===== src/rtl/dds_param_scheduler.sv =====
// Timed parameter scheduler: queues timestamped freq/phase/offset updates and applies each to the
// phase MAC when the global timestamp reaches its trigger time. Build option: DDS_SCHED_LATE_DROP_EN.
module dds_param_scheduler #(
   parameter int DEPTH = 16,
   parameter int LW    = 4
) (
   input  logic          clk,
   input  logic          reset,
   input  logic [47:0]   timestamp,
   input  logic          cmd_valid,
   output logic          cmd_ready,
   input  logic [47:0]   cmd_time,
   input  logic [47:0]   cmd_freq,
   input  logic [13:0]   cmd_phase,
   input  logic [47:0]   cmd_offset,
   input  logic          flush,
   output logic [47:0]   freq_out,
   output logic [13:0]   phase_out,
   output logic [47:0]   offset_out,
   output logic          update,
   output logic          late,
   output logic [LW:0]   level,
   output logic [1:0]    state_dbg
);

   typedef enum logic [1:0] {
      S_IDLE = 2'd0,
      S_LOAD = 2'd1,
      S_WAIT = 2'd2
   } state_t;

   typedef struct packed {
      logic [47:0] t;
      logic [47:0] freq;
      logic [13:0] phase;
      logic [47:0] offset;
   } entry_t;

   localparam logic [LW:0] FULL = (LW+1)'(DEPTH);

   state_t        state;
   state_t        state_nxt;
   entry_t        mem [DEPTH];
   entry_t        head;
   logic [LW-1:0] wr_ptr;
   logic [LW-1:0] rd_ptr;
   logic          rdy_en;
   logic          push;
   logic          pop;
   logic          apply;
   logic          set_late;
   logic          due;
   logic          overdue;

   // Handshake: a command transfers on any clk edge where cmd_valid && cmd_ready are both high.
   // cmd_ready never looks at cmd_valid, and a same-cycle pop cannot raise it when full.
   assign cmd_ready = rdy_en && (level != FULL) && !flush;
   assign push      = cmd_valid && cmd_ready;
   assign due       = (timestamp >= head.t);
   assign overdue   = (timestamp > head.t);
   assign state_dbg = state;

   always_comb begin
      state_nxt = state;
      pop       = 1'b0;
      apply     = 1'b0;
      set_late  = 1'b0;
      if (flush) begin
         state_nxt = S_IDLE;
      end else begin
         case (state)
            S_IDLE: begin
               if (level != '0) begin
                  pop       = 1'b1;
                  state_nxt = S_LOAD;
               end
            end
            S_LOAD: begin
               state_nxt = S_WAIT;
            end
            S_WAIT: begin
               if (due) begin
                  set_late = overdue;
`ifdef DDS_SCHED_LATE_DROP_EN
                  apply    = !overdue;
`else
                  apply    = 1'b1;
`endif
                  if (level != '0) begin
                     pop       = 1'b1;
                     state_nxt = S_LOAD;
                  end else begin
                     state_nxt = S_IDLE;
                  end
               end
            end
            default: begin
               state_nxt = S_IDLE;
            end
         endcase
      end
   end

   always_ff @(posedge clk or posedge reset) begin
      if (reset) begin
         state  <= S_IDLE;
         rdy_en <= 1'b0;
      end else begin
         state  <= state_nxt;
         rdy_en <= 1'b1;
      end
   end

   always_ff @(posedge clk or posedge reset) begin
      if (reset) begin
         wr_ptr <= '0;
         rd_ptr <= '0;
         level  <= '0;
      end else if (flush) begin
         wr_ptr <= '0;
         rd_ptr <= '0;
         level  <= '0;
      end else begin
         if (push) begin
            wr_ptr <= wr_ptr + 1'b1;
         end
         if (pop) begin
            rd_ptr <= rd_ptr + 1'b1;
         end
         if (push && !pop) begin
            level <= level + 1'b1;
         end else if (pop && !push) begin
            level <= level - 1'b1;
         end
      end
   end

   // Storage array carries no reset; occupancy is tracked entirely by the pointers and level.
   always_ff @(posedge clk) begin
      if (push) begin
         mem[wr_ptr] <= '{t: cmd_time, freq: cmd_freq, phase: cmd_phase, offset: cmd_offset};
      end
   end

   always_ff @(posedge clk or posedge reset) begin
      if (reset) begin
         head <= '0;
      end else if (flush) begin
         head <= '0;
      end else if (pop) begin
         head <= mem[rd_ptr];
      end
   end

   always_ff @(posedge clk or posedge reset) begin
      if (reset) begin
         freq_out   <= '0;
         phase_out  <= '0;
         offset_out <= '0;
         update     <= 1'b0;
         late       <= 1'b0;
      end else begin
         update <= apply;
         if (apply) begin
            freq_out   <= head.freq;
            phase_out  <= head.phase;
            offset_out <= head.offset;
         end
         if (flush) begin
            late <= 1'b0;
         end else if (set_late) begin
            late <= 1'b1;
         end
      end
   end

endmodule

===== config.mk =====
export PLATFORM = asap7
export DESIGN_NAME = dds_param_scheduler
export DESIGN_NICKNAME = d
export VERILOG_FILES = /design/src/rtl/dds_param_scheduler.sv
export SDC_FILE = /design/constraint.sdc
export NUM_CORES = 2
export LEC_CHECK = 0
export BUFFER_PORTS_ARGS = -buffer_cell BUFx2_ASAP7_75t_R
export CORE_ASPECT_RATIO = 0.9
export CORE_UTILIZATION = 63
export CORNER = TC
export CTS_BUF_LIST = BUFx8_ASAP7_75t_R BUFx16f_ASAP7_75t_R
export CTS_CLUSTER_DIAMETER = 20
export DETAILED_ROUTE_END_ITERATION = 8
export PLACE_DENSITY = 0.82
export SLEW_MARGIN = 10
export SYNTH_ARGS = -nofsm -noshare
export SYNTH_HDL_FRONTEND = slang
export SYNTH_SLANG_ARGS = --single-unit

===== constraint.sdc =====
# times in ps, capacitances in fF
create_clock -name clk -period 1330 [get_ports clk]
set_input_delay 266 -clock clk [delete_from_list [all_inputs] [get_ports clk]]
set_output_delay 266 -clock clk [all_outputs]
set_load 0.5 [all_outputs]

* Yosys cells after proc, flatten, opt, wreduce, memory -nomap -nowiden
Memory sizes are Yosys's and may differ from the RTL's.
Cells that the tools add are included.
** Word-level totals
- Register bits :: 286
- Memory bits (writable) :: 2528
- Bits of input ports :: 210
- Output and inout bits :: 120
- Memories kept :: 1
** Cells by class
- $add $sub $neg :: 4
- Order comparisons :: 2
- Equal/unequal tests :: 5
- Multiplexer cells :: 28
- Reductions and logical operators :: 15
** Memory list
- mem :: words 16, bits a word 158, read ports 1, clocked after memory_dff 0, wr ports 1, line 43 : entry_t mem [DEPTH];
** Operators with widths (number)
- $mux W158 :: 2
- $ge A48 B48 Y1 :: 1
- $gt A48 B48 Y1 :: 1
- $mux W4 :: 4
- $mux W5 :: 3
- $mux W1 :: 14
- $add A4 B1 Y4 const B :: 2
- $mux W2 :: 3
- $ne A3 B3 Y1 const B :: 2
- $pmux W2 S3 :: 1
- $reduce_bool A2 Y1 :: 3
- $add A5 B1 Y5 const B :: 1
- $logic_and A1 B1 Y1 :: 5
- $ne A5 B5 Y1 const B :: 1
- $reduce_bool A5 Y1 :: 1
- $sub A5 B1 Y5 const B :: 1
- $logic_not A1 Y1 :: 3
- $reduce_bool A3 Y1 :: 1
- $eq A2 B1 Y1 const B :: 1
- $eq A2 B2 Y1 const B :: 1
- $logic_not A2 Y1 :: 1
- $pmux W1 S2 :: 1
- $reduce_and A2 Y1 :: 1

* Longest topological paths before layout
- Depth after elaboration :: 9
- Depth in mapped cells :: 15

* Worst setup path after synthesis
OpenSTA, ideal clock, no wires.
- Path kind :: input to register
- Start point :: in timestamp[31]
- End point :: reg level[3]
- Setup time :: 18.9 ps
- Arrival time :: 689.5 ps
- Slack :: 621.6 ps
- Stages on the path :: 14
- Cells stage by stage :: XOR2x2 > OA211x2 > OA211x2 > OAI21x1 > AND5x1 > AO21x1 > BUFx2 > AND2x2 > INVx1 > FAx1 > FAx1 > OR3x1 > AOI21x1 > OA21x2
** Between the ends
- Word-level cells in the longest chain between the ends :: 8
- Elaborated cells between the ends (all ways) :: 10
- Classes of those cells :: order compare: 1; mux: 5; reduce/logical: 4
** Ends and longest elaborated chain
- from (decl) :: line 9 : input logic [47:0] timestamp,
- $ge A48 B48 Y1 (*) :: line 59 : assign due = (timestamp >= head.t);
- $mux W1 (*) :: line 82 : if (due) begin
- $pmux W1 S2 (*) :: line 71 : case (state)
- $mux W1 (*) :: line 68 : if (flush) begin
- $logic_not A1 Y1 :: line 130 : if (push && !pop) begin
- $logic_and A1 B1 Y1 :: line 130
- $mux W5 :: line 130
- $mux W5 :: line 119 : end else if (flush) begin
- to (signal assigned) :: line 131 : level <= level + 1'b1;
- to (signal assigned) :: line 133 : level <= level - 1'b1;
- to (decl) :: line 22 : output logic [LW:0] level,
Mark *: on every way between the ends. The rest lies on a longest branch, timed or not.
A chain may end at the register's enable or synchronous reset.

* Worst setup path in the final report
- Start point :: in flush
- End point :: mem mem[1][80] (netlist name)
** Between the ends
- Word-level cells in the longest chain between the ends :: 5
** Ends and longest elaborated chain
- from (decl) :: line 16 : input logic flush,
- $logic_not A1 Y1 :: line 57 : assign cmd_ready = rdy_en && (level != FULL) && !flush;
- $logic_and A1 B1 Y1 :: line 57
- $logic_and A1 B1 Y1 :: line 58 : assign push = cmd_valid && cmd_ready;
- $mux W1 :: line 140 : if (push) begin
- $mux W1 (implied by the code) :: line 141 : mem[wr_ptr] <= '{t: cmd_time, freq: cmd_freq, phase: cmd_phase, offset: cmd_offset};
- to (decl) :: line 43
Every way passes these cells.

==> flow_metrics.env <==
export IMPL_status="finished, violations left"
export IMPL_violations="slew limit"
export IMPL_reg2reg_from="wr_ptr[2]$_DFFE_PP0P_"
export IMPL_fp_dieH_um=54.1
export IMPL_slew_limit_headroom_pct=-34.9
export IMPL_dr_pass1_iters=5
export IMPL_async_reset_ff_share_pct=10.2
export IMPL_dieArea_um2=3240
export IMPL_finClkSkew_ps=12.1
export IMPL_start_kind="input pin"
export IMPL_grt_pass1_wl_um=61500
export IMPL_power_frac_comb_pct=30.3
export IMPL_row_count=192
export IMPL_syn_avg_cell_area_um2=0.127
export IMPL_vias=126000
export IMPL_cp_end_kind="register"
export IMPL_drt_wl_total_um=40900
export IMPL_p_int_mw=4.97
export IMPL_power_mw=7.14
export IMPL_crit_path_max_fanout=124
export IMPL_cap_violations=0
export IMPL_power_density_nw_per_um2=3670
export IMPL_swShare_pct=30.3
export IMPL_syn_area_um2=1900
export IMPL_critPathArrivalTime_ps=870
export IMPL_multi_input_area_um2=909
export IMPL_dpl_hpwl_um=22800
export IMPL_wl_per_cell_um=2.67
export IMPL_finalNonFillerCells=15300
export IMPL_tns_ps=0
export IMPL_path_clk_slew_ps=19
export IMPL_ir_drop_v=0.00215
export IMPL_switchingPower_mw=2.16
export IMPL_worstSetupStartpoint="flush"
export IMPL_final_max_slew_viol_count=270
export IMPL_r2r_end="mem[1][80]$_DFFE_PP_"
export IMPL_rsz0062_at_grt="no"
export IMPL_min_to="phase_out[11]$_DFFE_PP0P_"
export IMPL_h_tree_depth=4
export IMPL_p_leak_nw=1820
export IMPL_yosysSeqAreaShare_pct=44.5
export IMPL_cts_root_buf="BUFx16f"
export IMPL_nFillCells=15600
export IMPL_clkPwrFrac_pct=25.5
export IMPL_hold_viol_final=0
export IMPL_yosys_most_used_dff="DFFHQNx1"
export IMPL_finalCriticalPeriod_ps=775
export IMPL_min_path_type="register to register"
export IMPL_core_area_um2=3000
export IMPL_clock_latency_ps=117
export IMPL_cts_resized_gates=0
export IMPL_cts_path_max_buffers=4
export IMPL_grtUsageTotal_pct=14.6
export IMPL_grt_overflow=0
export IMPL_hp_start="head[59]$_DFFE_PP0P_"
export IMPL_synth_cells=15000
export IMPL_tightest_slew_ps=432
export IMPL_worstPathRequired_ps=1425
export IMPL_routed_via_density=8.22
export IMPL_area_growth_pct=2.18
export IMPL_grt_max_degree=202
export IMPL_synth_seq_cells=2814
export IMPL_drive_gt1_share_pct=22.7
export IMPL_most_common_layout_cells="AO21x1, DFFHQNx1, NOR2x1, NAND2x1, INVx1"
export IMPL_grt_pass1_vias=111000
export IMPL_diodes=0
export IMPL_postRouteAntennaNets=0
export IMPL_gp_congestion=0.564
export IMPL_port_buffers=329
export IMPL_cts_sinks=2814
export IMPL_final_util_pct=64.8
export IMPL_p_seq_share_pct=44.1
export IMPL_synth_cell_types=38
export IMPL_placedCellCount=15000
export IMPL_holdPathStages=1
export IMPL_ff2ff_setup_slack_ps=607
export IMPL_layout_nets=14800
export IMPL_max_clock_freq_mhz=1290
export IMPL_whs_ps=47.0
export IMPL_yosys_warnings=1
export IMPL_drt_iter0_markers=3281
export IMPL_r2r_cells=5
export IMPL_numCtsBuffers=154
export IMPL_cts_hold_buf=0
export IMPL_setup_viol=0
export IMPL_post_route_drc_count=0
export IMPL_pin_count=330
export IMPL_worstSetupPathType="input pin to register"
export IMPL_postCtsSetupBuffers=0
export IMPL_cts_tree="done"
export IMPL_fp_dieW_um=59.9
export IMPL_layout_commonest_cell="AO21x1"
export IMPL_regArea_um2=846
export IMPL_post_route_period_util_pct=58.3
export IMPL_initial_core_util_pct=63.4
[cell families (layout without fill, tap and decap cells)]
logic type / Yosys count / after routing / share of synthesized area [%]
compound gates: 4918 / 4918 / 25.0
xor+xnor: 48 / 48 / 0.406
buf+inv: 2424 / 1853 / 7.74
other cells: 1 / 287 / 0.00230
flops: 2814 / 2814 / 44.5
fa+ha+maj: 7 / 7 / 0.0560
simple gates: 4818 / 4818 / 22.4
[through the flow]
| step | setup slack (ps) | area [um^2] |
|---|---|---|
| final | 555 | 1940 |
| after global placement | 461 | 1870 |
| after detailed placement | 453 | 1880 |
| after CTS | 592 | 1940 |
| after floorplan | 273 | 1910 |
| after global routing | 547 | 1940 |
[worst max-delay path, cell delays in order]
cell and delay (ps):
BUFx5 41, AOI211x1 27, AND2x2 45, AND3x1 35
BUFx10 40, NAND2x1 159, BUFx3 90, OA21x2 48
[worst max-delay path by stage]
| stage | endpoint | cells after the start |
|---|---|---|
| after CTS | mem[1][122]$_DFFE_PP_ | 8 |
| after floorplan | freq_out[0]$_DFFE_PP0P_ | 1 |
| final | mem[1][80]$_DFFE_PP_ | 8 |
| after global placement | mem[1][127]$_DFFE_PP_ | 8 |
| after detailed placement | mem[1][122]$_DFFE_PP_ | 8 |
| after global routing | mem[1][127]$_DFFE_PP_ | 10 |
[state kept, by name, summed over array words and instances (netlist names)]
| signal | flops |
|---|---|
| mem | 2528 |
| head | 158 |
| freq_out | 48 |
| offset_out | 48 |
| phase_out | 14 |
| level | 5 |
| rd_ptr | 4 |
| wr_ptr | 4 |
| state_dbg | 2 |
| late | 1 |
| rdy_en | 1 |
| update | 1 |
[layer usage]
| layer | global-route usage (%) | up-vias | routed length [um] |
|---|---|---|---|
| M1 | - | 48200 | - |
| M2 | 35.8 | 69400 | 15100 |
| M3 | 30.5 | 7763 | 19900 |
| M4 | 2.50 | 616 | 4870 |
| M5 | 2.42 | 6 | 1050 |
| M6 | 0 | 0 | 4 |
| M7 | 0 | - | 0 |
[power groups by stage]
| stage | combinational [mW] | clock [mW] | sequential (mW) |
|---|---|---|---|
| detailed placement | 2.14 | 0 | 3.23 |
| global route | 2.25 | 1.89 | 3.16 |
| global placement | 2.12 | 0 | 3.23 |
| finish | 2.16 | 1.82 | 3.15 |
| floorplan | 1.92 | 0 | 3.20 |
| CTS | 2.14 | 1.82 | 3.16 |
[synth_stat cells (10+ instances only)]
master          n  share of area, %
AO21x1       3011                14
DFFHQNx1     2528                39
NOR2x1       2378                11
BUFx2        1277               4.9
NAND2x1      1118               5.1
INVx1        1083               2.5
OA211x2       960               5.9
OA21x2        795               4.3
AND2x2        725               3.3
OR3x1         479               2.2
DFFASRHQNx1   286               5.7
AOI21x1       117              0.72
AND2x4         45              0.34
BUFx3          43              0.20
XOR2x2         26              0.22
AND3x1         21             0.097
BUFx6f         21              0.16
XNOR2x2        21              0.18
AND4x1         15             0.080
OR2x2          11             0.051
OR4x1          10             0.054
[final cells by class]
class | instances | area share, %
clock buffers | 187 | 2.92
clock inverters | 82 | 0.346
inverters | 1083 | 2.45
multi-input cells | 9791 | 46.8
flip-flops and latches | 2814 | 43.5
well taps | 578 | 0.867
tie cells | 287 | 0.646
repair buffers | 501 | 2.49
No activity file was read; power rests on OpenSTA's default activity.
